This design was run with modified .lib files in place of the original ASAP7 PDK's. Gate delays, capacitances and power were changed (see the excerpt below), so these are not the results of the original ASAP7. The PDK's .lef, .gds and wire RC files are unchanged.

## src/rtl/mem_stage.sv

```systemverilog
// mem_stage: pipeline memory stage downstream of alu_stage.
// Performs byte/word loads and stores over a req/ack bus, stalls upstream
// while a transaction is in flight, and emits one result beat per instruction.
// Ports:
//   clk, rst                 clock, async active-high reset
//   en, stall                upstream valid in, busy out (stall = WAIT state)
//   pc_in, control_signals_in, alu_result_in, wdata_in   instruction payload
//   mem_rb/rw/wb/ww          byte read, word read, byte write, word write
//   bus_req/we/addr/wdata/wstrb, bus_rdata/bus_ack        data bus
//   valid_out, result_out, control_signals_out, pc_out, fault_out  to writeback
module mem_stage #(
   parameter int unsigned TIMEOUT_CYCLES = 255
) (
   input  logic        clk,
   input  logic        rst,
   input  logic        en,
   output logic        stall,
   input  logic [15:0] pc_in,
   input  logic [31:0] control_signals_in,
   input  logic [15:0] alu_result_in,
   input  logic [15:0] wdata_in,
   input  logic        mem_rb,
   input  logic        mem_rw,
   input  logic        mem_wb,
   input  logic        mem_ww,
   output logic        bus_req,
   output logic        bus_we,
   output logic [15:0] bus_addr,
   output logic [15:0] bus_wdata,
   output logic [1:0]  bus_wstrb,
   input  logic [15:0] bus_rdata,
   input  logic        bus_ack,
   output logic        valid_out,
   output logic [15:0] result_out,
   output logic [31:0] control_signals_out,
   output logic [15:0] pc_out,
   output logic [1:0]  fault_out
);

   localparam int unsigned CNT_W = 16;

   localparam logic [1:0] FAULT_NONE    = 2'd0;
   localparam logic [1:0] FAULT_ALIGN   = 2'd1;
   localparam logic [1:0] FAULT_MULTI   = 2'd2;
   localparam logic [1:0] FAULT_TIMEOUT = 2'd3;

   typedef enum logic {IDLE, WAIT} state_t;

   state_t             state_q;
   logic [CNT_W-1:0]   cnt_q;
   logic               bus_req_q, bus_we_q, valid_q;
   logic [15:0]        bus_addr_q, bus_wdata_q, result_q, pc_q;
   logic [1:0]         bus_wstrb_q, fault_q;
   logic [31:0]        ctrl_q;

   // Decode of the memory-control flags for the instruction being offered
   logic [2:0]         nflags;
   logic               multi_flag, word_op, is_write, any_mem;
   logic [CNT_W:0]     cnt_next;
   logic [15:0]        load_data;

   always_comb begin
      nflags     = 3'(mem_rb) + 3'(mem_rw) + 3'(mem_wb) + 3'(mem_ww);
      multi_flag = (nflags > 3'd1);
      word_op    = mem_rw | mem_ww;
      is_write   = mem_wb | mem_ww;
      any_mem    = (nflags != 3'd0);
      // Counter value after this WAIT cycle; one bit wider so the compare cannot wrap
      cnt_next   = {1'b0, cnt_q} + 17'd1;
      // Word strobe pattern doubles as the word/byte marker for the in-flight read
      if (bus_wstrb_q == 2'b11)
         load_data = bus_rdata;
      else
         load_data = {8'h00, (bus_addr_q[0] ? bus_rdata[15:8] : bus_rdata[7:0])};
   end

   // Stage FSM and all registered outputs
   always_ff @(posedge clk or posedge rst) begin
      if (rst) begin
         state_q     <= IDLE;
         cnt_q       <= '0;
         bus_req_q   <= 1'b0;
         bus_we_q    <= 1'b0;
         bus_addr_q  <= '0;
         bus_wdata_q <= '0;
         bus_wstrb_q <= '0;
         valid_q     <= 1'b0;
         result_q    <= '0;
         ctrl_q      <= '0;
         pc_q        <= '0;
         fault_q     <= FAULT_NONE;
      end else begin
         valid_q <= 1'b0;
         case (state_q)
            IDLE: begin
               if (en) begin
                  pc_q   <= pc_in;
                  ctrl_q <= control_signals_in;
                  if (multi_flag) begin
                     result_q <= alu_result_in;
                     fault_q  <= FAULT_MULTI;
                     valid_q  <= 1'b1;
                  end else if (word_op && alu_result_in[0]) begin
                     result_q <= alu_result_in;
                     fault_q  <= FAULT_ALIGN;
                     valid_q  <= 1'b1;
                  end else if (any_mem) begin
                     bus_req_q  <= 1'b1;
                     bus_we_q   <= is_write;
                     bus_addr_q <= alu_result_in;
                     if (word_op) begin
                        bus_wstrb_q <= 2'b11;
                        bus_wdata_q <= wdata_in;
                     end else begin
                        bus_wstrb_q <= alu_result_in[0] ? 2'b10 : 2'b01;
                        bus_wdata_q <= {wdata_in[7:0], wdata_in[7:0]};
                     end
                     cnt_q   <= '0;
                     state_q <= WAIT;
                  end else begin
                     result_q <= alu_result_in;
                     fault_q  <= FAULT_NONE;
                     valid_q  <= 1'b1;
                  end
               end
            end
            WAIT: begin
               cnt_q <= cnt_next[CNT_W-1:0];
               // Ack takes priority over a coincident timeout
               if (bus_ack) begin
                  bus_req_q <= 1'b0;
                  result_q  <= bus_we_q ? bus_addr_q : load_data;
                  fault_q   <= FAULT_NONE;
                  valid_q   <= 1'b1;
                  state_q   <= IDLE;
               end else if (cnt_next >= 17'(TIMEOUT_CYCLES)) begin
                  bus_req_q <= 1'b0;
                  result_q  <= 16'h0000;
                  fault_q   <= FAULT_TIMEOUT;
                  valid_q   <= 1'b1;
                  state_q   <= IDLE;
               end
            end
         endcase
      end
   end

   assign stall               = (state_q == WAIT);
   assign bus_req             = bus_req_q;
   assign bus_we              = bus_we_q;
   assign bus_addr            = bus_addr_q;
   assign bus_wdata           = bus_wdata_q;
   assign bus_wstrb           = bus_wstrb_q;
   assign valid_out           = valid_q;
   assign result_out          = result_q;
   assign control_signals_out = ctrl_q;
   assign pc_out              = pc_q;
   assign fault_out           = fault_q;

endmodule

```

## config.mk

```make
export PLATFORM = asap7
export DESIGN_NAME = mem_stage
export DESIGN_NICKNAME = d
export VERILOG_FILES = /design/src/rtl/mem_stage.sv
export SDC_FILE = /design/constraint.sdc
export NUM_CORES = 1
export LEC_CHECK = 0
export ABC_AREA = 0
export CELL_PAD_IN_SITES_DETAIL_PLACEMENT = 0
export CELL_PAD_IN_SITES_GLOBAL_PLACEMENT = 1
export CORE_AREA = 1 1 15.4 15.6
export CORNER = WC
export CTS_CLUSTER_DIAMETER = 8
export CTS_CLUSTER_SIZE = 10
export DETAILED_ROUTE_END_ITERATION = 6
export DIE_AREA = 0 0 16.4 16.6
export DONT_BUFFER_PORTS = 1
export PLACE_DENSITY = 0.86
export SYNTH_ARGS = -nofsm -noshare
export SYNTH_HDL_FRONTEND = slang
export SYNTH_SLANG_ARGS = --single-unit
export WC_NLDM_LIB_FILES = /design/modified/asap7sc7p5t_AO_RVT_SS_nldm_211120.lib /design/modified/asap7sc7p5t_INVBUF_RVT_SS_nldm_220122.lib /design/modified/asap7sc7p5t_OA_RVT_SS_nldm_211120.lib /design/modified/asap7sc7p5t_SIMPLE_RVT_SS_nldm_211120.lib /design/modified/asap7sc7p5t_SEQ_RVT_SS_nldm_220123.lib
```

## constraint.sdc

```tcl
# times in ps, capacitances in fF
create_clock -name clk -period 652 [get_ports clk]
set_clock_uncertainty 10 [all_clocks]
set_input_delay 65.2 -clock clk [delete_from_list [all_inputs] [get_ports clk]]
set_output_delay 65.2 -clock clk [all_outputs]
set_load 10 [all_outputs]
```

## asap7_excerpts/config.mk

```make
# From asap7/config.mk (excerpt)
# A value set with ?= is a default, which the design's own settings replace.
export DONT_USE_CELLS          = *x1p*_ASAP7* *xp*_ASAP7*
export DONT_USE_CELLS          += SDF* ICG*
export IO_PLACER_H             ?= M4
export IO_PLACER_V             ?= M5
export PLACE_DENSITY ?= 0.60
export MIN_ROUTING_LAYER       ?= M2
export MIN_CLK_ROUTING_LAYER   ?= M4
export MAX_ROUTING_LAYER       ?= M7
```

## asap7_excerpts/tech.lef

```lef
# From asap7/lef/asap7_tech_1x_201209.lef (excerpt)
LAYER M1
  TYPE ROUTING ;
  DIRECTION VERTICAL ;
  PITCH 0.036 ;
  WIDTH 0.018 ;
END M1
LAYER M2
  TYPE ROUTING ;
  DIRECTION HORIZONTAL ;
  WIDTH 0.018 ;
  PITCH 0.045 0.036 ;
END M2
LAYER M3
  TYPE ROUTING ;
  DIRECTION VERTICAL ;
  PITCH 0.036 ;
  WIDTH 0.018 ;
END M3
LAYER M4
  TYPE ROUTING ;
  DIRECTION HORIZONTAL ;
  PITCH 0.048 ;
  WIDTH 0.024 ;
END M4
LAYER M5
  TYPE ROUTING ;
  DIRECTION VERTICAL ;
  PITCH 0.048 ;
  WIDTH 0.024 ;
END M5
LAYER M6
  TYPE ROUTING ;
  DIRECTION HORIZONTAL ;
  PITCH 0.064 ;
  WIDTH 0.032 ;
END M6
LAYER M7
  TYPE ROUTING ;
  DIRECTION VERTICAL ;
  PITCH 0.064 ;
  WIDTH 0.032 ;
  TYPE ROUTING ;
  DIRECTION VERTICAL ;
END M7
# From asap7/lef/asap7sc7p5t_28_R_1x_220121a.lef (excerpt)
SITE asap7sc7p5t
  CLASS CORE ;
  SIZE 0.054 BY 0.270 ;
END asap7sc7p5t
```

## asap7_excerpts/setRC.tcl

```tcl
# From asap7/setRC.tcl (excerpt)
# Resistance in kohm and capacitance in fF, per um of wire. Final timing uses extracted values instead.
set_layer_rc -layer M2 -resistance 4.62311E-02 -capacitance 1.84542E-01
set_layer_rc -layer M3 -resistance 3.63251E-02 -capacitance 1.53955E-01
set_layer_rc -layer M4 -resistance 2.03083E-02 -capacitance 1.89434E-01
set_layer_rc -layer M5 -resistance 1.93005E-02 -capacitance 1.71593E-01
set_layer_rc -layer M6 -resistance 1.18619E-02 -capacitance 1.76146E-01
set_layer_rc -layer M7 -resistance 1.25311E-02 -capacitance 1.47030E-01
set_wire_rc -signal -resistance 3.23151E-02 -capacitance 1.73323E-01
set_wire_rc -clock -resistance 5.13971E-02 -capacitance 1.44549E-01
```

## asap7_excerpts/modified/cells.lib

```liberty
/* Modified .lib (not the original ASAP7 values) */
/* An excerpt, not the whole library; the values are the modified ones that the flow read. It holds,
   for a selection of cell families, the type with the most total area after synthesis of run 1. It
   also covers part of the worst setup path after layout of run 1. Delay tables are given for some
   arcs of that path, cut to the rows and columns near its slews and loads. Further tables are
   examples, with their first few index points only. All files have the units and conditions of the
   first. Other cells, attributes and tables are omitted. */
/* /design/modified/asap7sc7p5t_AO_RVT_SS_nldm_211120.lib (modified) */
library (asap7sc7p5t_AO_RVT_SS_nldm_211120) {
  delay_model : table_lookup;
  capacitive_load_unit (1,ff);
  leakage_power_unit : "1pW";
  time_unit : "1ps";
  voltage_unit : "1V";
  nom_voltage : 0.63;
  lu_table_template (delay_template_7x7_x1) {
    variable_1 : input_net_transition;
    variable_2 : total_output_net_capacitance;
  }
  cell (AO21x1_ASAP7_75t_R) {
    area : 0.08748;
    leakage_power () {
      value : 702.051;
    }
    pin (Y) {
      direction : output;
      function : "(A1 * A2) + (B)";
      timing () {
        related_pin : "A1";
        timing_sense : positive_unate;
        timing_type : combinational;
        cell_rise (delay_template_7x7_x1) {
          index_1 ("5, 10, 20");
          index_2 ("0.72, 1.44, 2.88");
          values ( \
            "15.2088, 18.4452, 24.4078", \
            "15.9871, 19.2254, 25.1871", \
            "17.4924, 20.7096, 26.6733" \
          );
        }
      }
    }
    pin (A1) {
      direction : input;
      capacitance : 0.524796;
      rise_capacitance : 0.524796;
      fall_capacitance : 0.517201;
    }
    pin (A2) {
      direction : input;
      capacitance : 0.538817;
      rise_capacitance : 0.538574;
      fall_capacitance : 0.538817;
    }
    pin (B) {
      direction : input;
      capacitance : 0.539724;
      rise_capacitance : 0.535848;
      fall_capacitance : 0.539724;
    }
  }
}
/* /design/modified/asap7sc7p5t_INVBUF_RVT_SS_nldm_220122.lib (modified) */
library (asap7sc7p5t_INVBUF_RVT_SS_nldm_211120) {
  lu_table_template (delay_template_7x7_x1) {
    variable_1 : input_net_transition;
    variable_2 : total_output_net_capacitance;
  }
  cell (BUFx2_ASAP7_75t_R) {
    area : 0.0729;
    leakage_power () {
      value : 1018.39;
    }
    pin (Y) {
      direction : output;
      function : "A";
      timing () {
        related_pin : "A";
        timing_sense : positive_unate;
        timing_type : combinational;
        cell_rise (delay_template_7x7_x1) {
          index_1 ("5, 10");
          index_2 ("1.44, 2.88, 5.76");
          values ( \
            "14.6443, 17.8229, 23.6192", \
            "15.7825, 18.9754, 24.7121" \
          );
        }
      }
    }
    pin (A) {
      direction : input;
      capacitance : 0.612865;
      rise_capacitance : 0.612865;
      fall_capacitance : 0.612714;
    }
  }
  cell (INVx1_ASAP7_75t_R) {
    area : 0.04374;
    leakage_power () {
      value : 367.722;
    }
    pin (Y) {
      direction : output;
      function : "!A";
      timing () {
        related_pin : "A";
        timing_sense : negative_unate;
        timing_type : combinational;
        cell_rise (delay_template_7x7_x1) {
          index_1 ("5, 10");
          index_2 ("0.72, 1.44, 2.88");
          values ( \
            "8.44563, 12.4298, 20.2969", \
            "9.94968, 13.9613, 21.8374" \
          );
        }
      }
    }
    pin (A) {
      direction : input;
      capacitance : 0.694519;
      rise_capacitance : 0.694519;
      fall_capacitance : 0.693734;
    }
  }
}
/* /design/modified/asap7sc7p5t_OA_RVT_SS_nldm_211120.lib (modified) */
library (asap7sc7p5t_OA_RVT_SS_nldm_211120) {
  lu_table_template (delay_template_7x7_x1) {
    variable_1 : input_net_transition;
    variable_2 : total_output_net_capacitance;
  }
  power_lut_template (power_template_7x7_x1) {
    variable_1 : input_transition_time;
    variable_2 : total_output_net_capacitance;
  }
  cell (OA21x2_ASAP7_75t_R) {
    area : 0.10206;
    leakage_power () {
      value : 1098.1;
    }
    pin (Y) {
      direction : output;
      function : "(A1 * B) + (A2 * B)";
      timing () {
        related_pin : "A1";
        timing_sense : positive_unate;
        timing_type : combinational;
        cell_rise (delay_template_7x7_x1) {
          index_1 ("20, 40, 80");
          index_2 ("1.44, 2.88");
          values ( \
            "28.8482, 33.5898", \
            "34.2121, 38.9371", \
            "42.7341, 47.5509" \
          );
        }
      }
      internal_power () {
        related_pin : "B";
        when : "(!A1 * A2)";
        rise_power (power_template_7x7_x1) {
          index_1 ("5, 10");
          index_2 ("1.44, 2.88, 5.76");
          values ( \
            "0.210611, 0.219863, 0.228483", \
            "0.207664, 0.21659, 0.225358" \
          );
        }
      }
    }
    pin (A1) {
      direction : input;
      capacitance : 0.518135;
      rise_capacitance : 0.513414;
      fall_capacitance : 0.518135;
    }
    pin (A2) {
      direction : input;
      capacitance : 0.548353;
      rise_capacitance : 0.548353;
      fall_capacitance : 0.547566;
    }
    pin (B) {
      direction : input;
      capacitance : 0.536924;
      rise_capacitance : 0.536924;
      fall_capacitance : 0.530802;
    }
  }
}
/* /design/modified/asap7sc7p5t_SIMPLE_RVT_SS_nldm_211120.lib (modified) */
library (asap7sc7p5t_SIMPLE_RVT_SS_nldm_211120) {
  lu_table_template (delay_template_7x7_x1) {
    variable_1 : input_net_transition;
    variable_2 : total_output_net_capacitance;
  }
  power_lut_template (power_template_7x7_x1) {
    variable_1 : input_transition_time;
    variable_2 : total_output_net_capacitance;
  }
  cell (AND3x1_ASAP7_75t_R) {
    area : 0.08748;
    leakage_power () {
      value : 1251.47;
    }
    pin (Y) {
      direction : output;
      function : "(A * B * C)";
      timing () {
        related_pin : "A";
        timing_sense : positive_unate;
        timing_type : combinational;
        cell_rise (delay_template_7x7_x1) {
          index_1 ("20, 40, 80, 160");
          index_2 ("0.72, 1.44");
          values ( \
            "36.3848, 42.2546", \
            "42.2451, 48.0964", \
            "51.2541, 57.2655", \
            "64.2065, 70.3738" \
          );
        }
      }
    }
    pin (A) {
      direction : input;
      capacitance : 0.658402;
      rise_capacitance : 0.656455;
      fall_capacitance : 0.658402;
    }
    pin (B) {
      direction : input;
      capacitance : 0.61336;
      rise_capacitance : 0.61336;
      fall_capacitance : 0.602381;
    }
    pin (C) {
      direction : input;
      capacitance : 0.612412;
      rise_capacitance : 0.612412;
      fall_capacitance : 0.599311;
    }
  }
  cell (AND4x1_ASAP7_75t_R) {
    area : 0.10206;
    pin (Y) {
      direction : output;
      function : "(A * B * C * D)";
      timing () {
        related_pin : "C";
        timing_sense : positive_unate;
        timing_type : combinational;
        cell_rise (delay_template_7x7_x1) {
          index_1 ("10, 20, 40, 80");
          index_2 ("0.72, 1.44, 2.88");
          values ( \
            "43.8731, 50.4085, 61.403", \
            "45.9436, 52.4657, 63.4462", \
            "49.8562, 56.3401, 67.2773", \
            "56.5809, 63.245, 74.4758" \
          );
        }
      }
    }
    pin (A) {
      direction : input;
      capacitance : 0.663673;
      rise_capacitance : 0.662884;
      fall_capacitance : 0.663673;
    }
    pin (B) {
      direction : input;
      capacitance : 0.613129;
      rise_capacitance : 0.613129;
      fall_capacitance : 0.602558;
    }
    pin (C) {
      direction : input;
      capacitance : 0.608771;
      rise_capacitance : 0.608771;
      fall_capacitance : 0.596362;
    }
    pin (D) {
      direction : input;
      capacitance : 0.631777;
      rise_capacitance : 0.631777;
      fall_capacitance : 0.617762;
    }
  }
  cell (AND4x2_ASAP7_75t_R) {
    area : 0.11664;
    pin (Y) {
      direction : output;
      function : "(A * B * C * D)";
      timing () {
        related_pin : "D";
        timing_sense : positive_unate;
        timing_type : combinational;
        cell_rise (delay_template_7x7_x1) {
          index_1 ("20, 40");
          index_2 ("11.52, 23.04");
          values ( \
            "95.4031, 133.447", \
            "98.7874, 136.822" \
          );
        }
      }
    }
    pin (A) {
      direction : input;
      capacitance : 0.662302;
      rise_capacitance : 0.661811;
      fall_capacitance : 0.662302;
    }
    pin (B) {
      direction : input;
      capacitance : 0.612174;
      rise_capacitance : 0.612174;
      fall_capacitance : 0.600731;
    }
    pin (C) {
      direction : input;
      capacitance : 0.607819;
      rise_capacitance : 0.607819;
      fall_capacitance : 0.595288;
    }
    pin (D) {
      direction : input;
      capacitance : 0.629027;
      rise_capacitance : 0.629027;
      fall_capacitance : 0.615071;
    }
  }
  cell (MAJx2_ASAP7_75t_R) {
    area : 0.13122;
    leakage_power () {
      value : 1156.98;
    }
    pin (Y) {
      direction : output;
      function : "(A * B) + (A * C) + (B * C)";
      timing () {
        related_pin : "A";
        timing_sense : positive_unate;
        timing_type : combinational;
        cell_rise (delay_template_7x7_x1) {
          index_1 ("5, 10");
          index_2 ("1.44, 2.88, 5.76");
          values ( \
            "21.5628, 25.5677, 32.5029", \
            "22.6001, 26.5938, 33.5375" \
          );
        }
      }
    }
    pin (A) {
      direction : input;
      capacitance : 0.700409;
      rise_capacitance : 0.700048;
      fall_capacitance : 0.700409;
    }
    pin (B) {
      direction : input;
      capacitance : 1.31825;
      rise_capacitance : 1.30767;
      fall_capacitance : 1.31825;
    }
    pin (C) {
      direction : input;
      capacitance : 1.1121;
      rise_capacitance : 1.1121;
      fall_capacitance : 1.10995;
    }
  }
  cell (NAND2x1_ASAP7_75t_R) {
    area : 0.08748;
    leakage_power () {
      value : 662.935;
    }
    pin (Y) {
      direction : output;
      function : "(!A) + (!B)";
      timing () {
        related_pin : "A";
        timing_sense : negative_unate;
        timing_type : combinational;
        cell_rise (delay_template_7x7_x1) {
          index_1 ("5, 10, 20");
          index_2 ("0.72, 1.44");
          values ( \
            "12.6808, 16.7017", \
            "14.0737, 18.1291", \
            "17.0706, 21.1015" \
          );
        }
      }
    }
    pin (A) {
      direction : input;
      capacitance : 1.3411;
      rise_capacitance : 1.3411;
      fall_capacitance : 1.29401;
    }
    pin (B) {
      direction : input;
      capacitance : 1.34044;
      rise_capacitance : 1.34031;
      fall_capacitance : 1.34044;
    }
  }
  cell (NOR2x1_ASAP7_75t_R) {
    area : 0.08748;
    leakage_power () {
      value : 797.993;
    }
    pin (Y) {
      direction : output;
      function : "(!A * !B)";
      timing () {
        related_pin : "A";
        timing_sense : negative_unate;
        timing_type : combinational;
        cell_rise (delay_template_7x7_x1) {
          index_1 ("5, 10, 20");
          index_2 ("0.72, 1.44, 2.88");
          values ( \
            "11.4347, 15.2477, 22.7907", \
            "12.773, 16.6143, 24.1883", \
            "15.0898, 18.9599, 26.5799" \
          );
        }
      }
    }
    pin (A) {
      direction : input;
      capacitance : 1.3821;
      rise_capacitance : 1.34225;
      fall_capacitance : 1.3821;
    }
    pin (B) {
      direction : input;
      capacitance : 1.40481;
      rise_capacitance : 1.40481;
      fall_capacitance : 1.40228;
    }
  }
  cell (OR2x2_ASAP7_75t_R) {
    area : 0.08748;
    leakage_power () {
      value : 1199.91;
    }
    pin (Y) {
      direction : output;
      function : "(A) + (B)";
      timing () {
        related_pin : "B";
        timing_sense : positive_unate;
        timing_type : combinational;
        cell_rise (delay_template_7x7_x1) {
          index_1 ("80, 160, 320");
          index_2 ("11.52, 23.04");
          values ( \
            "46.9879, 67.9708", \
            "55.6989, 76.7676", \
            "68.2045, 89.3965" \
          );
        }
      }
      internal_power () {
        related_pin : "B";
        rise_power (power_template_7x7_x1) {
          index_1 ("5, 10, 20");
          index_2 ("1.44, 2.88, 5.76");
          values ( \
            "0.157601, 0.164852, 0.171086", \
            "0.155539, 0.162403, 0.169073", \
            "0.150539, 0.156844, 0.163302" \
          );
        }
      }
    }
    pin (A) {
      direction : input;
      capacitance : 0.501416;
      rise_capacitance : 0.492522;
      fall_capacitance : 0.501416;
    }
    pin (B) {
      direction : input;
      capacitance : 0.51603;
      rise_capacitance : 0.51603;
      fall_capacitance : 0.514964;
    }
  }
  cell (TIEHIx1_ASAP7_75t_R) {
    area : 0.04374;
    leakage_power () {
      value : 0.496549;
    }
    pin (H) {
      direction : output;
      function : "1";
    }
  }
  cell (XOR2x2_ASAP7_75t_R) {
    area : 0.16038;
    leakage_power () {
      value : 1448.27;
    }
    pin (Y) {
      direction : output;
      function : "(A * !B) + (!A * B)";
      timing () {
        related_pin : "A";
        timing_sense : positive_unate;
        timing_type : combinational;
        when : "!B";
        cell_rise (delay_template_7x7_x1) {
          index_1 ("5, 10, 20");
          index_2 ("1.44, 2.88, 5.76");
          values ( \
            "22.6776, 26.8692, 34.0913", \
            "23.6776, 27.8602, 35.0772", \
            "25.4001, 29.5826, 36.788" \
          );
        }
      }
    }
    pin (A) {
      direction : input;
      capacitance : 0.813365;
      rise_capacitance : 0.752167;
      fall_capacitance : 0.813365;
    }
    pin (B) {
      direction : input;
      capacitance : 0.86511;
      rise_capacitance : 0.86511;
      fall_capacitance : 0.857426;
    }
  }
}
/* /design/modified/asap7sc7p5t_SEQ_RVT_SS_nldm_220123.lib (modified) */
library (asap7sc7p5t_SEQ_RVT_SS_nldm_220123) {
  lu_table_template (delay_template_7x7) {
    variable_1 : input_net_transition;
    variable_2 : total_output_net_capacitance;
  }
  power_lut_template (passive_power_template_7x1) {
    variable_1 : input_transition_time;
  }
  cell (DFFASRHQNx1_ASAP7_75t_R) {
    area : 0.37908;
    leakage_power () {
      value : 2162.37;
    }
    pin (QN) {
      direction : output;
      function : "IQN";
      timing () {
        related_pin : "CLK";
        timing_sense : non_unate;
        timing_type : rising_edge;
        cell_rise (delay_template_7x7) {
          index_1 ("10, 20");
          index_2 ("2.88, 5.76, 11.52");
          values ( \
            "65.259, 79.9861, 105.591", \
            "67.7193, 82.4465, 108.049" \
          );
        }
      }
    }
    pin (CLK) {
      direction : input;
      capacitance : 0.468701;
      rise_capacitance : 0.468701;
      fall_capacitance : 0.468068;
      internal_power () {
        when : "(!D * !RESETN * !SETN * !QN)";
        rise_power (passive_power_template_7x1) {
          index_1 ("5, 10, 20");
          values ( \
            "0.352365, 0.349755, 0.345622" \
          );
        }
      }
    }
    pin (D) {
      direction : input;
      capacitance : 0.570036;
      rise_capacitance : 0.570036;
      fall_capacitance : 0.563428;
    }
    pin (RESETN) {
      direction : input;
      capacitance : 0.760347;
      rise_capacitance : 0.760347;
      fall_capacitance : 0.757151;
    }
    pin (SETN) {
      direction : input;
      capacitance : 1.10852;
      rise_capacitance : 1.10852;
      fall_capacitance : 1.10797;
    }
    ff (IQN,IQNN) {
      clear : "!SETN";
      clocked_on : "CLK";
      next_state : "!D";
      preset : "!RESETN";
    }
  }
}
```

Results with the modified .lib:
## Word level (Yosys, flattened, before mapping)

Cells that the tools add are included.

| cells by class | value |
|---|---|
| add/subtract/negate cells | 4 |
| order comparisons | 2 |
| equal/unequal tests | 7 |
| mux-type cells | 46 |
| bitwise logic cells | 5 |
| reduce and logical (&&, ||, !) cells | 7 |

Operators with widths:

| kind | count |
|---|---|
| 16-bit 2-to-1 mux | 13 |
| 16-bit case mux with 2 select lines | 2 |
| 1-bit 2-to-1 mux | 18 |
| 16-bit by 1-bit adder with 17-bit output (second input constant) | 1 |
| 17-bit by 8-bit greater-or-equal comparator with 1-bit output (second input constant) | 1 |
| 2-bit 2-to-1 mux | 8 |
| 5-bit AND reduction | 2 |
| 8-bit 2-to-1 mux | 1 |
| 2-bit inequality test (second input constant) | 4 |
| 1-bit case mux with 2 select lines | 3 |
| 4-bit inequality test (second input constant) | 1 |
| 2-bit case mux with 2 select lines | 1 |
| 4-bit AND reduction | 1 |
| 2-bit by 1-bit adder with 3-bit output | 1 |
| 3-bit by 1-bit adder with 3-bit output | 1 |
| 3-bit by 1-bit > comparator with 1-bit output (second input constant) | 1 |
| 3-bit by 2-bit inequality test with 1-bit output (second input constant) | 1 |
| 1-bit NOT | 3 |
| 3-bit AND reduction | 1 |
| 3-bit nonzero test | 1 |
| 1-bit by 1-bit adder with 2-bit output | 1 |
| 2-bit equality test (second input constant) | 1 |
| 1-bit bitwise OR | 2 |
| 2-bit AND reduction | 1 |
| 1-bit logical AND | 1 |

| storage, ports and cells | value |
|---|---|
| register bits | 120 |
| input bits | 104 |
| output and inout port bits | 104 |
| logic and storage cells | 83 |

## Longest topological paths before layout

Gate-level depths: netlist of run 1.

| depth | value |
|---|---|
| depth in word-level cells | 9 |
| gate-level depth with buffers | 9 |
| gate-level depth less buffers | 5 |

## Least setup slack after synthesis of run 1

OpenSTA, ideal clock, no wires.

| path | value |
|---|---|
| path kind | flip-flop to flip-flop |
| start | register cnt_q[11] |
| end | register result_q[0], in the netlist result_out[0] |
| library setup time | 22.0 ps |
| arrival time | 293.3 ps |
| path slack | 326.7 ps |
| cell stages (with the launch flop) | 8 |
| cells stage by stage | DFFASRHQNx1 AND3x1 AND4x1 AND4x2 OR2x2 BUFx6f BUFx12f OA21x2 |

| on the way | value |
|---|---|
| longest elaborated chain between the ends | 4 |

Ends and longest elaborated chain:

| item | RTL line | text |
|---|---|---|
| start, declared | 50 | `logic [CNT_W-1:0] cnt_q;` |
| start signal, assigned | 128 | `cnt_q <= cnt_next[CNT_W-1:0];` |
| 16-bit by 1-bit adder with 17-bit output | 69 | `cnt_next = {1'b0, cnt_q} + 17'd1;` |
| 17-bit by 8-bit greater-or-equal comparator with 1-bit output | 136 | `end else if (cnt_next >= 17'(TIMEOUT_CYCLES)) begin` |
| 3-bit by 2-bit inequality test with 1-bit output (no source line) | -- |  |
| 3-bit AND reduction (no source line) | -- |  |
| end signal, assigned | 100 | `result_q <= alu_result_in;` |
| end signal, assigned | 104 | `result_q <= alu_result_in;` |
| end signal, assigned | 132 | `result_q <= bus_we_q ? bus_addr_q : load_data;` |
| end, declared | 52 | `logic [15:0] bus_addr_q, bus_wdata_q, result_q, pc_q;` |

No other way between the ends.
A chain may end at the register's enable or synchronous reset.

## Final worst setup path of run 1

| path | value |
|---|---|
| start | register cnt_q[11] |
| end | register result_q[7], in the netlist result_out[7] |

Same word-level chain as after synthesis.

## The excerpt's cells in the synthesized netlist of run 1

Instances and area:

| library cell | count | area of all instances (µm²) |
|---|---|---|
| DFFASRHQNx1 | 120 | 45.490 |
| OA21x2 | 103 | 10.512 |
| OR2x2 | 62 | 5.424 |
| INVx1 | 118 | 5.161 |
| BUFx2 | 45 | 3.280 |
| AO21x1 | 28 | 2.449 |
| NAND2x1 | 22 | 1.925 |
| AND3x1 | 14 | 1.225 |
| XOR2x2 | 4 | 0.642 |
| NOR2x1 | 7 | 0.612 |
| MAJx2 | 1 | 0.131 |
| AND4x2 | 1 | 0.117 |
| AND4x1 | 1 | 0.102 |
| TIEHIx1 | 1 | 0.044 |
| other types (23) | 127 | 14.711 |
| total | 654 | 91.825 |

## Worst setup path after layout of run 1, arc by arc

Loads are pin plus wire capacitance. Wire resistance can move a delay away from a plain table lookup.

| start of the path | value |
|---|---|
| path kind | flip-flop to flip-flop |
| launch clock arrival | 73.9 ps |

Arcs:

| library cell | pins | edge in and out | input wire delay (ps) | input slew (ps) | fanout | output load (fF) | arc delay (ps) |
|---|---|---|---|---|---|---|---|
| DFFASRHQNx1 | CLK to QN | rise to rise | 0.0 | 13.8 | 6 | 5.17 | 77.7 |
| AND3x1 | A to Y | rise to rise | 0.5 | 63.5 | 1 | 0.67 | 47.1 |
| AND4x1 | C to Y | rise to rise | 0.0 | 20.3 | 1 | 0.97 | 48.2 |
| AND4x2 | D to Y | rise to rise | 0.1 | 27.1 | 20 | 20.41 | 121.8 |
| OR2x2 | B to Y | rise to rise | 4.3 | 169.3 | 19 | 12.77 | 57.9 |
| OA21x2 | A1 to Y | rise to rise | 2.1 | 59.1 | 1 | 0.73 | 35.9 |

| end of the path | value |
|---|---|
| arrival time | 469.7 ps |
| data required time | 691.0 ps |
| path slack | 221.4 ps |

Results with the modified .lib:
==> out/qor.tcl, run 1 <==
set qor(cts.clk_slew.worst_paths_ps) 14
set qor(post_synth_main_area_contributors) {DFFASRHQNx1 (50%), OA21x2 (11%), OR2x2 (5.9%), INVx1 (5.6%), OAI21x1 (4.3%)}
set qor(yosys_warnings) 1
set qor(ioPinCount) 208
set qor(worstPathMaxFanout) 20
set qor(gpl.final_weighted_congestion) 0.5656
set qor(grt_pass1_vias) 5681
set qor(cts_buffer_depth) 2
set qor(fp.dieH_um) 16.60
set qor(fin_setup_tns_ps) 0
set qor(p_per_area_mw_per_mm2) 8802
set qor(clock_latency_ps) 74
set qor(proportion_of_synthesized_chip_area_in_sequential_cells_pct) 49.54
set qor(layout_common_cells) {DFFASRHQNx1 (120), TIEHIx1 (120), INVx1 (117)}
set qor(detailedPlacementHpwl_mm) 1.592
set qor(synthArstFlopShare_pct) 100.0
set qor(outcome) {completed}
set qor(overflow) 0
set qor(drive_gt1_share_pct) 35.70
set qor(drt-vias-per-instance) 6.862
set qor(yosys.area.top_type_share_pct) 49.54
set qor(ant_nets) 0
set qor(worst_slew_pin_slew_ps) 275.8
set qor(drt_first_pass_iters) 4
set qor(post-route-period-util_pct) 66.05
set qor(criticalPathCategory) {register to register}
set qor(grt_setup_unrepaired) {no}
set qor(remaining_drc_errors) 0
set qor(maxCapViolations) 0
set qor(initial_core_util_pct) 44.67
set qor(setup_violations) 0
set qor(groute.usage.overall_pct) 9.309
set qor(synth_ff_type) {DFFASRHQNx1}
set qor(timing.critical_path.arrival_ps) 470
set qor(synth_cell_type_count) 37
set qor(tritoncts.num_buffers) 17
set qor(drt_wl_total_mm) 2.155
set qor(pin_count_of_the_biggest_net_entering_global_routing) 73
set qor(finalHoldViolations) 0
set qor(floorplan.rows) 53
set qor(postSynthRegisterBits) 120
set qor(h-tree-depth) 4
set qor(layout_stage_area_growth_over_the_synthesis_result_pct) 17.48
set qor(power_leakage_uw) 0.5241
set qor(netlist_instances) 654
set qor(detailedRoute.firstIterationViolations) 143
set qor(synth_area_um2) 91.83
set qor(route.detailed.wl_per_inst_um) 2.297
set qor(worst_ep_required_time_ps) 691
set qor(timing.max_slew.rel_slack_pct) 13.81
set qor(syn_avg_cell_area_um2) 0.1404
set qor(clock-sinks) 120
set qor(slew_viol_final) 0
set qor(fp.dieW_um) 16.40
set qor(finish.net_count) 923
set qor(setup.worst_path.start_class) {register}
set qor(design.core.area_um2) 205.5
set qor(dr_total_vias) 6437
set qor(worst_ir_drop_vdd_mv) 2.829
set qor(floorplan.die_area_um2) 272.2
set qor(worst_min_delay_path_category) {input port to register}
set qor(maximum_operating_frequency_ghz) 2.322
set qor(clock-root-buffer) {BUFx4}
set qor(fin_util_pct) 52.48
set qor(yosys.area.top_type) {DFFASRHQNx1}
set qor(worst_r2r_setup_slack_ps) 221
set qor(layout_min_cycle_time_ps) 430.6
set qor(tritoncts) {done}
set qor(grt_first_pass_wirelength_mm) 3.163
set qor(port_buffers) 0
set qor(antennaDiodeCount) 0
set qor(setup_ws_ps) 221.4
set qor(dp_worst_setup_slack_ps) 228.6
set qor(post_cts_resize_count) 0
set qor(end_kind) {register}
metrics by stage:
stage	hold WS, ps	total power (uW)	cells	instance area, um^2
after floorplan	41.08	659.5	773	97.03
after global placement	44.02	663.6	834	96.45
after detailed placement	46.12	666.7	834	96.45
after CTS	0.3189	948.3	891	104.5
after global routing	0.06179	969.3	938	107.9
final	4.380	949.5	938	107.9
cell families after synthesis:
logic type | Yosys count | synth area share (%)
AOI/OAI and AO/OA | 204 | 23.91
buffers and inverters | 169 | 10.18
and+or+nand+nor | 152 | 14.96
DFF | 120 | 49.54
xor gates and xnor gates | 7 | 1.223
adders and majority gates | 1 | 0.1429
other | 1 | 0.04763
layout make-up:
class / instances / area [um^2]
clock inverters: 8 / 0.7144
multi-input cells: 364 / 36.95
inverters: 118 / 5.190
repair buffers: 78 / 5.730
clock buffers: 24 / 5.468
flip-flops and latches: 120 / 45.49
well taps: 106 / 3.091
fillers: 1028 / 97.67
tie cells: 120 / 5.249
state kept, by name, summed over array words and instances, names as in the netlist, 2 cells and up:
| name | count |
|---|---|
| bus_addr | 16 |
| bus_wdata | 16 |
| bus_wstrb | 2 |
| cnt_q | 16 |
| control_signals_out | 32 |
| fault_out | 2 |
| pc_out | 16 |
| result_out | 16 |
worst max-delay path, stage by stage (launching register included):
cell	delay [ps]
DFFASRHQNx1	78
AND3x1	47
AND4x1	48
AND4x2	122
OR2x2	58
OA21x2	36
synthesized netlist by cell type (2+ instances only):
master and count:
BUFx2 45, OR2x2 62, NAND3x1 2, AO21x1 28
AOI21x1 3, OA21x2 103, OR4x1 5, NAND2x1 22
INVx1 118, OAI21x1 34, NOR2x1 7, XOR2x2 4
AO32x1 17, OR5x1 2, OAI22x1 2, OR3x1 29
BUFx6f 3, AO22x1 10, AND3x1 14, AND2x2 4
OA211x2 3, XNOR2x2 3, DFFASRHQNx1 120
report_power, final:
group / switching [uW] / internal, uW
logic: 204 / 99.0
clock network: 81.9 / 197
registers: 29.2 / 337
total: 315 / 634
path summary, 6_finish.rpt:
kind / from / to / depth (start not counted)
hold / removal: control_signals_in[16] / control_signals_out[16] / 2
hold reg to reg: fault_out[0] / fault_out[0] / 1
setup reg to reg: cnt_q[11] / result_out[7] / 5
max in group asynchronous: rst / bus_addr[3] / 2
min in group asynchronous: rst / control_signals_out[2] / 1
setup / recovery: cnt_q[11] / result_out[7] / 5
metal layers:
metal | up-vias | GRT usage [%] | routed length [um]
M7 | - | 0 | 0
M2 | 3448 | 19.71 | 696
M4 | 112 | 6.029 | 355
M3 | 536 | 17.10 | 996
M6 | 0 | 0 | 0
M1 | 2341 | - | -
M5 | 0 | 3.436 | 106
what timing repair did:
action / CTS / global route
endpoints found under the hold margin: 26 / 47
hold buffers: 25 / 47
setup buffers: 0 / 0
Note: power is estimated with default switching activity, not from simulation.
==> run 2: changes to the inputs <==
--- a/config.mk
+++ b/config.mk
@@ -5,17 +5,17 @@
 export SDC_FILE = /design/constraint.sdc
 export NUM_CORES = 1
 export LEC_CHECK = 0
-export ABC_AREA = 0
+export ABC_AREA = 1
 export CELL_PAD_IN_SITES_DETAIL_PLACEMENT = 0
 export CELL_PAD_IN_SITES_GLOBAL_PLACEMENT = 1
-export CORE_AREA = 1 1 15.4 15.6
+export CORE_AREA = 1 1 15.9 16.1
 export CORNER = WC
 export CTS_CLUSTER_DIAMETER = 8
 export CTS_CLUSTER_SIZE = 10
 export DETAILED_ROUTE_END_ITERATION = 6
-export DIE_AREA = 0 0 16.4 16.6
+export DIE_AREA = 0 0 16.9 17.1
 export DONT_BUFFER_PORTS = 1
-export PLACE_DENSITY = 0.86
+export PLACE_DENSITY = 0.88
 export SYNTH_ARGS = -nofsm -noshare
 export SYNTH_HDL_FRONTEND = slang
 export SYNTH_SLANG_ARGS = --single-unit
==> constraint.sdc (replaced) <==
# times in ps, capacitances in fF
create_clock -name clk -period 391 [get_ports clk]
set_clock_uncertainty 10 [all_clocks]
set_input_delay 39.1 -clock clk [delete_from_list [all_inputs] [get_ports clk]]
set_output_delay 39.1 -clock clk [all_outputs]
set_load 10 [all_outputs]
Results with the modified .lib:
==> out/qor.tcl, run 2 <==
set qor(cts.clk_slew.worst_paths_ps) 13 ;# about the same
set qor(worst_min_delay_path_category) {input port to register}
set qor(maxCapViolations) 0 ;# unchanged
set qor(drt-vias-per-instance) 6.639 ;# -3.3%
set qor(port_buffers) 0 ;# unchanged
set qor(cpLargestDelayFamily) {simple AND/OR/NAND/NOR gates}
set qor(route.detailed.wl_per_inst_um) 2.047 ;# -11%
set qor(fp.dieW_um) 16.90 ;# +3.0%
set qor(p_per_area_mw_per_mm2) 12600 ;# +43%
set qor(detailroute.wirelength.m3_mm) 1.111 ;# +12%
set qor(worst-r2r-cell-count) 8 ;# +3
set qor(cp-startpoint) {cnt_q[8]}
set qor(drive_gt1_share_pct) 36.58 ;# +0.89 points
set qor(drt_first_pass_iters) 4 ;# unchanged
set qor(grt_first_pass_wirelength_mm) 3.618 ;# +14%
set qor(slew_viol_final) 0 ;# unchanged
set qor(layout_stage_area_growth_over_the_synthesis_result_pct) 30.62
set qor(layout_min_cycle_time_ps) 372.3 ;# -58.37 ps
set qor(crit-reg2reg-capture) {valid_out}
set qor(netlist_instances) 701 ;# +7.2%
set qor(detailedRoute.firstIterationViolations) 192 ;# +34%
set qor(post-route-period-util_pct) 95.21 ;# +29 points
set qor(slowest_delay_ps) 77 ;# -44 ps
set qor(fin_hold_ws_ps) 1.999 ;# -2.380 ps
set qor(criticalPathCategory) {register to register}
set qor(internal_power_uw) 1037 ;# +64%
set qor(worst_slew_pin_slew_ps) 176.6 ;# -99.22 ps
set qor(gpl.final_weighted_congestion) 0.5866 ;# +3.7%
set qor(synth_cell_type_count) 33 ;# -11%
set qor(post_synth_main_area_contributors) {DFFASRHQNx1 (47%), AO21x1 (8.1%), INVx1 (6.0%), AND3x1 (5.1%), OA21x2 (3.9%)}
set qor(worstPathMaxFanout) 19 ;# -5.0%
set qor(ioPinCount) 208 ;# unchanged
set qor(finalHoldViolations) 0 ;# unchanged
set qor(finish.net_count) 1168 ;# +27%
set qor(setup_violations) 0 ;# unchanged
set qor(clock_latency_ps) 75 ;# about the same
set qor(post_cts_resize_count) 0 ;# unchanged
set qor(synth_ff_type) {DFFASRHQNx1}
set qor(clock-sinks) 120 ;# unchanged
set qor(yosys.area.top_type) {DFFASRHQNx1}
set qor(pin_count_of_the_biggest_net_entering_global_routing) 94 ;# +29%
set qor(setup.worst_path.start_class) {register}
set qor(design.core.area_um2) 220.5 ;# +7.3%
set qor(m2_length_um) 820 ;# +18%
set qor(clock-root-buffer) {BUFx4}
set qor(power_leakage_uw) 0.6729 ;# +28%
set qor(p_comb_share_pct) 38.1 ;# +6.1 points
set qor(overflow) 0 ;# unchanged
set qor(tritoncts) {done}
set qor(worst_ep_required_time_ps) 430 ;# -261 ps
set qor(floorplan.rows) 55 ;# +3.8%
set qor(worst_ir_drop_vdd_mv) 4.067 ;# +44%
set qor(final_total_power_uw) 1603 ;# +69%
set qor(m4RoutedLength_um) 398 ;# +12%
set qor(top_layer_used) {M5}
set qor(timing.critical_path.arrival_ps) 411 ;# -58 ps
set qor(outcome) {completed}
set qor(yosys_warnings) 1 ;# unchanged
set qor(largest_register_ffs) 32 ;# unchanged
set qor(remaining_drc_errors) 0 ;# unchanged
set qor(synthTopCellsByCount) {INVx1 (134), DFFASRHQNx1 (120), AO21x1 (90), AND3x1 (57), BUFx2 (42)}
set qor(timing.max_slew.rel_slack_pct) 44.82 ;# +31 points
set qor(groute.usage.overall_pct) 9.635 ;# +0.33 points
set qor(h-tree-depth) 4 ;# unchanged
set qor(layout_commonest_cell) {BUFx2}
set qor(fp.dieH_um) 17.10 ;# +3.0%
set qor(fraction_of_power_consumed_by_the_clock_network_pct) 25.7 ;# -3.7 points
set qor(grt_setup_unrepaired) {no}
set qor(holdCritStartpoint) {en}
set qor(ant_nets) 0 ;# unchanged
set qor(switching_share_pct) 35.29 ;# +2.1 points
set qor(detailedPlacementHpwl_mm) 1.532 ;# -3.8%
set qor(syn_avg_cell_area_um2) 0.1390 ;# -1.0%
set qor(layout_common_cells) {BUFx2 (269), INVx1 (133), DFFASRHQNx1 (120), TIEHIx1 (120), AO21x1 (90)}
set qor(maximum_operating_frequency_ghz) 2.686 ;# +16%
set qor(initial_core_util_pct) 44.17 ;# -0.50 points
set qor(cp.buffers_inverters) 1 ;# +1
set qor(worst-path-stages) 8 ;# +3
set qor(regToRegStartpoint) {cnt_q[8]}
set qor(cts_buffer_depth) 2 ;# unchanged
set qor(antennaDiodeCount) 0 ;# unchanged
set qor(yosys.area.top_type_share_pct) 46.70 ;# -2.8 points
set qor(proportion_of_synthesized_chip_area_in_sequential_cells_pct) 46.70 ;# -2.8 points
set qor(floorplan.die_area_um2) 289.0 ;# +6.2%
set qor(end_kind) {register}
set qor(cell_chain_critical_path) {INVx1 -> NAND2x1 -> OR4x1 -> XNOR2x1 -> OAI21x1 -> OR2x2 -> OR2x2 -> AND2x2}
set qor(worst_r2r_setup_slack_ps) 19 ;# -203 ps
set qor(drt_wl_total_mm) 2.430 ;# +13%
set qor(fin_setup_tns_ps) 0 ;# unchanged
set qor(synth_area_um2) 97.41 ;# +6.1%
set qor(power.switching_uw) 565.7 ;# +79%
set qor(synthArstFlopShare_pct) 100.0 ;# unchanged
set qor(slowest_stage) {DFFASRHQNx1}
set qor(timing.critical_path.mode_cell) {OR2x2}
set qor(synthMostInstantiatedCell) {INVx1}
set qor(dr_total_vias) 7880 ;# +22%
set qor(grt_pass1_vias) 7022 ;# +24%
set qor(postSynthRegisterBits) 120 ;# unchanged
set qor(setup.worst_path.end) {valid_out}
set qor(tritoncts.num_buffers) 17 ;# unchanged
set qor(power_frac_seq_pct) 36.2 ;# -2.4 points
[run 2: changes by cell type in the layout (fill, tap and decap cells not counted), moves of 9 or more]
cell	delta
AND3x1	+43
AO21x1	+62
AO32x1	-11
AOI211x1	+19
AOI21x1	+19
AOI22x1	+18
BUFx2	+192
INVx1	+16
NAND2x1	+9
OA21x2	-66
OR2x2	-39
OR2x6	+10
OR3x1	-17
[run 2: metal layers]
layer / up-vias / global-route usage (%)
M3: 674 / 17.31
M2: 4187 / 22.95
M1: 2907 / -
M5: 0 / 2.936
M7: - / 0
M4: 112 / 4.735
M6: 0 / 0
[run 2: worst min-delay path by stage]
stage                                    to  slack [ps]  cells after the start
finish               control_signals_out[4]           2                      3
global route         control_signals_out[4]          -2                      3
CTS                 control_signals_out[19]         -25                      2
detailed placement              bus_addr[6]          40                      2
global placement                bus_addr[6]          39                      2
floorplan                      bus_addr[10]          38                      2
[run 2: cell families (layout without fill, tap and decap cells)]
group | Yosys count | after routing | share of synthesized area [%]
compound gates | 232 | 232 | 26.43
flops | 120 | 120 | 46.70
buf+inv | 189 | 446 | 10.81
xor+xnor | 7 | 7 | 1.167
other cells | 1 | 120 | 0.04490
simple gates | 152 | 152 | 14.85
[run 2: worst min-delay path, delay by kind of cell]
family	cells	cell delay [ps]
AO/OA/AOI/OAI	1	17
buffers and inverters	1	16
AND/OR/NAND/NOR	1	23
[run 2: what timing repair did]
| item | 4_1_cts | 5_1_grt |
|---|---|---|
| hold buffers | 192 | 49 |
| hold endpoints to repair | 143 | 63 |
| setup buffers | 0 | 0 |
[run 2: stage by stage]
step / util (%) / setup WS (ps) / instances / instance area [um^2]
after floorplan: - / 36.17 / 820 / 102.6
after global placement: 47.29 / 28.63 / 914 / 104.3
after detailed placement: 47.29 / 26.21 / 914 / 104.3
after CTS: 56.08 / 22.02 / 1138 / 123.7
after global routing: 57.70 / 9.241 / 1187 / 127.2
final: 57.70 / 18.73 / 1187 / 127.2
[run 2: layout make-up]
| type | instances | area (um^2) |
|---|---|---|
| clock inverter | 8 | 0.6415 |
| tap | 110 | 3.208 |
| clock buffer | 24 | 4.739 |
| multi-input combinational | 391 | 41.35 |
| inverter | 138 | 6.167 |
| tie | 120 | 5.249 |
| fill | 1011 | 93.28 |
| sequential | 120 | 45.49 |
| timing repair buffer | 276 | 20.40 |
[run 2: power by group through the flow]
stage	sequential, uW	combinational (uW)	clock [uW]
3_5_place_dp	585	529	0
3_3_place_gp	584	526	0
5_1_grt	584	629	425
6_report	581	611	411
2_1_floorplan	583	492	0
4_1_cts	581	598	414
==> run 3: changes to the inputs <==
--- a/config.mk
+++ b/config.mk
@@ -16,6 +16,7 @@
 export DIE_AREA = 0 0 16.9 17.1
 export DONT_BUFFER_PORTS = 1
 export PLACE_DENSITY = 0.88
+export RECOVER_POWER = 100
 export SYNTH_ARGS = -nofsm -noshare
 export SYNTH_HDL_FRONTEND = slang
 export SYNTH_SLANG_ARGS = --single-unit
Results with the modified .lib:
==> out/qor.tcl, run 3 (synthesis results as in run 2) <==
set qor(outcome) {completed}
set qor(setup_ws_ps) 19.90 ;# +1.170 ps
set qor(fp.dieW_um) 16.90 ;# unchanged
set qor(hold-path-cell-count) 3 ;# unchanged
set qor(maxCapViolations) 0 ;# unchanged
set qor(detailedRoute.firstIterationViolations) 182 ;# -5.2%
set qor(initial_core_util_pct) 44.17 ;# unchanged
set qor(dp_worst_setup_slack_ps) 26.21 ;# unchanged
set qor(ant_nets) 0 ;# unchanged
set qor(grt_setup_unrepaired) {no}
set qor(worst_slew_pin_slew_ps) 204.2 ;# +27.58 ps
set qor(pin_count_of_the_biggest_net_entering_global_routing) 94 ;# unchanged
set qor(setup_violations) 0 ;# unchanged
set qor(fin_setup_tns_ps) 0 ;# unchanged
set qor(criticalPathCategory) {register to register}
set qor(p_per_area_mw_per_mm2) 12620 ;# +0.13%
set qor(layout_stage_area_growth_over_the_synthesis_result_pct) 29.79
set qor(tritoncts.num_buffers) 17 ;# unchanged
set qor(gpl.final_weighted_congestion) 0.5866 ;# unchanged
set qor(port_buffers) 0 ;# unchanged
set qor(crit-reg2reg-capture) {valid_out}
set qor(floorplan.rows) 55 ;# unchanged
set qor(dr_total_vias) 7920 ;# +0.51%
set qor(m2_length_um) 813 ;# -0.85%
set qor(cts_buffer_depth) 2 ;# unchanged
set qor(slowest_delay_ps) 77 ;# about the same
set qor(fp.dieH_um) 17.10 ;# unchanged
set qor(clock_latency_ps) 75 ;# about the same
set qor(regToRegStartpoint) {cnt_q[8]}
set qor(power_leakage_uw) 0.6608 ;# -1.8%
set qor(timing.critical_path.arrival_ps) 410 ;# about the same
set qor(worstPathMaxFanout) 19 ;# unchanged
set qor(worst-r2r-cell-count) 8 ;# unchanged
set qor(cpLargestDelayFamily) {simple AND/OR/NAND/NOR gates}
set qor(route.detailed.wl_per_inst_um) 2.045 ;# -0.12%
set qor(detailedPlacementHpwl_mm) 1.532 ;# unchanged
set qor(worst_r2r_setup_slack_ps) 20 ;# about the same
set qor(finish.net_count) 1168 ;# unchanged
set qor(grt_pass1_vias) 7022 ;# unchanged
set qor(drt_first_pass_iters) 4 ;# unchanged
set qor(drt-vias-per-instance) 6.672 ;# +0.51%
set qor(grt_first_pass_wirelength_mm) 3.618 ;# unchanged
set qor(post_cts_resize_count) 0 ;# unchanged
set qor(maximum_operating_frequency_ghz) 2.695 ;# +0.32%
set qor(tritoncts) {done}
set qor(layout_common_cells) {BUFx2 (273), INVx1 (135), DFFASRHQNx1 (120), TIEHIx1 (120), AO21x1 (90)}
set qor(worst_ir_drop_vdd_mv) 4.067 ;# about the same
set qor(slew_viol_final) 0 ;# unchanged
set qor(drt_wl_total_mm) 2.427 ;# -0.12%
set qor(holdCritStartpoint) {en}
set qor(worst_ep_required_time_ps) 430 ;# about the same
set qor(floorplan.die_area_um2) 289.0 ;# unchanged
set qor(clock-root-buffer) {BUFx4}
set qor(timing.critical_path.mode_cell) {OR2x2}
set qor(h-tree-depth) 4 ;# unchanged
set qor(overflow) 0 ;# unchanged
set qor(layout_min_cycle_time_ps) 371.1 ;# -1.170 ps
set qor(cell_chain_critical_path) {INVx1 -> NAND2x1 -> OR4x1 -> XOR2x2 -> OR2x2 -> OR2x2 -> OR2x2 -> AND2x2}
set qor(slowest_stage) {DFFASRHQNx1}
set qor(antennaDiodeCount) 0 ;# unchanged
set qor(timing.max_slew.rel_slack_pct) 36.20 ;# -8.6 points
set qor(clock-sinks) 120 ;# unchanged
set qor(layout_commonest_cell) {BUFx2}
set qor(fillers) 1022 ;# +1.1%
set qor(drive_gt1_share_pct) 36.30 ;# -0.28 points
set qor(design.core.area_um2) 220.5 ;# unchanged
set qor(largest_register_ffs) 32 ;# unchanged
set qor(min_delay_worst_endpoint) {control_signals_out[4]}
set qor(post-route-period-util_pct) 94.91 ;# -0.30 points
set qor(cp.buffers_inverters) 1 ;# unchanged
set qor(remaining_drc_errors) 0 ;# unchanged
set qor(finalHoldViolations) 0 ;# unchanged
set qor(ioPinCount) 208 ;# unchanged
set qor(cts.clk_slew.worst_paths_ps) 13 ;# about the same
set qor(detailroute.wirelength.m3_mm) 1.102 ;# -0.81%
set qor(groute.usage.overall_pct) 9.635 ;# unchanged
set qor(m4RoutedLength_um) 412 ;# +3.5%
set qor(end_kind) {register}
set qor(setup.worst_path.start_class) {register}
set qor(worst_min_delay_path_category) {input port to register}
## run 3: metal layers
| metal | part of all wire, % | up-vias | global-route usage, % |
|---|---|---|---|
| M7 | 0 | - | 0 |
| M6 | 0 | 0 | 0 |
| M5 | 4.0 | 0 | 2.936 |
| M4 | 17 | 115 | 4.735 |
| M3 | 45 | 686 | 17.31 |
| M2 | 33 | 4212 | 22.95 |
| M1 | - | 2907 | - |
## run 3: cell type report
| type | count | area, um^2 | area share, % |
|---|---|---|---|
| Multi-Input combinational cell | 391 | 40.71 | 32.20 |
| Clock buffer | 24 | 4.739 | 3.748 |
| Timing Repair Buffer | 276 | 20.28 | 16.04 |
| Tie cell | 120 | 5.249 | 4.152 |
| Tap cell | 110 | 3.208 | 2.537 |
| Inverter | 138 | 6.109 | 4.832 |
| Clock inverter | 8 | 0.6415 | 0.5074 |
| Sequential cell | 120 | 45.49 | 35.98 |
## run 3: worst min-delay path, delay by kind of cell
kind	cells	cell delay (ps)
buffers and inverters	1	16
AO/OA/AOI/OAI	1	17
AND/OR/NAND/NOR	1	24
## run 3: metrics by stage
stage	total power (uW)	hold WS (ps)	utilization [%]	instances	instance area, um^2
after floorplan	1075	38.04	-	820	102.6
after global placement	1110	39.19	47.29	914	104.3
after detailed placement	1113	39.59	47.29	914	104.3
after CTS	1593	-24.97	56.08	1138	123.7
after global routing	1629	-1.801	57.33	1187	126.4
final	1595	3.148	57.33	1187	126.4
## run 3: repair_timing
item / 4_1_cts / 5_1_grt
hold buffers: 192 / 49
hold endpoints to repair: 143 / 63
setup buffers: 0 / 0
## run 3: how the worst max path moves through the flow
stage / start / slack [ps] / cells past startpoint / end
after global routing: cnt_q[8] / 10 / 8 / valid_out
after CTS: cnt_q[8] / 22 / 8 / valid_out
after global placement: cnt_q[8] / 29 / 8 / valid_out
final: cnt_q[8] / 20 / 8 / valid_out
after detailed placement: cnt_q[8] / 26 / 8 / valid_out
after floorplan: bus_wstrb[1] / 36 / 8 / result_out[0]
## run 3: where the power goes
| part | internal (uW) | switching (uW) | leakage, uW |
|---|---|---|---|
| logic | 212 | 391 | 0.453 |
| clock network | 278 | 134 | 0.0577 |
| registers | 541 | 39.3 | 0.150 |
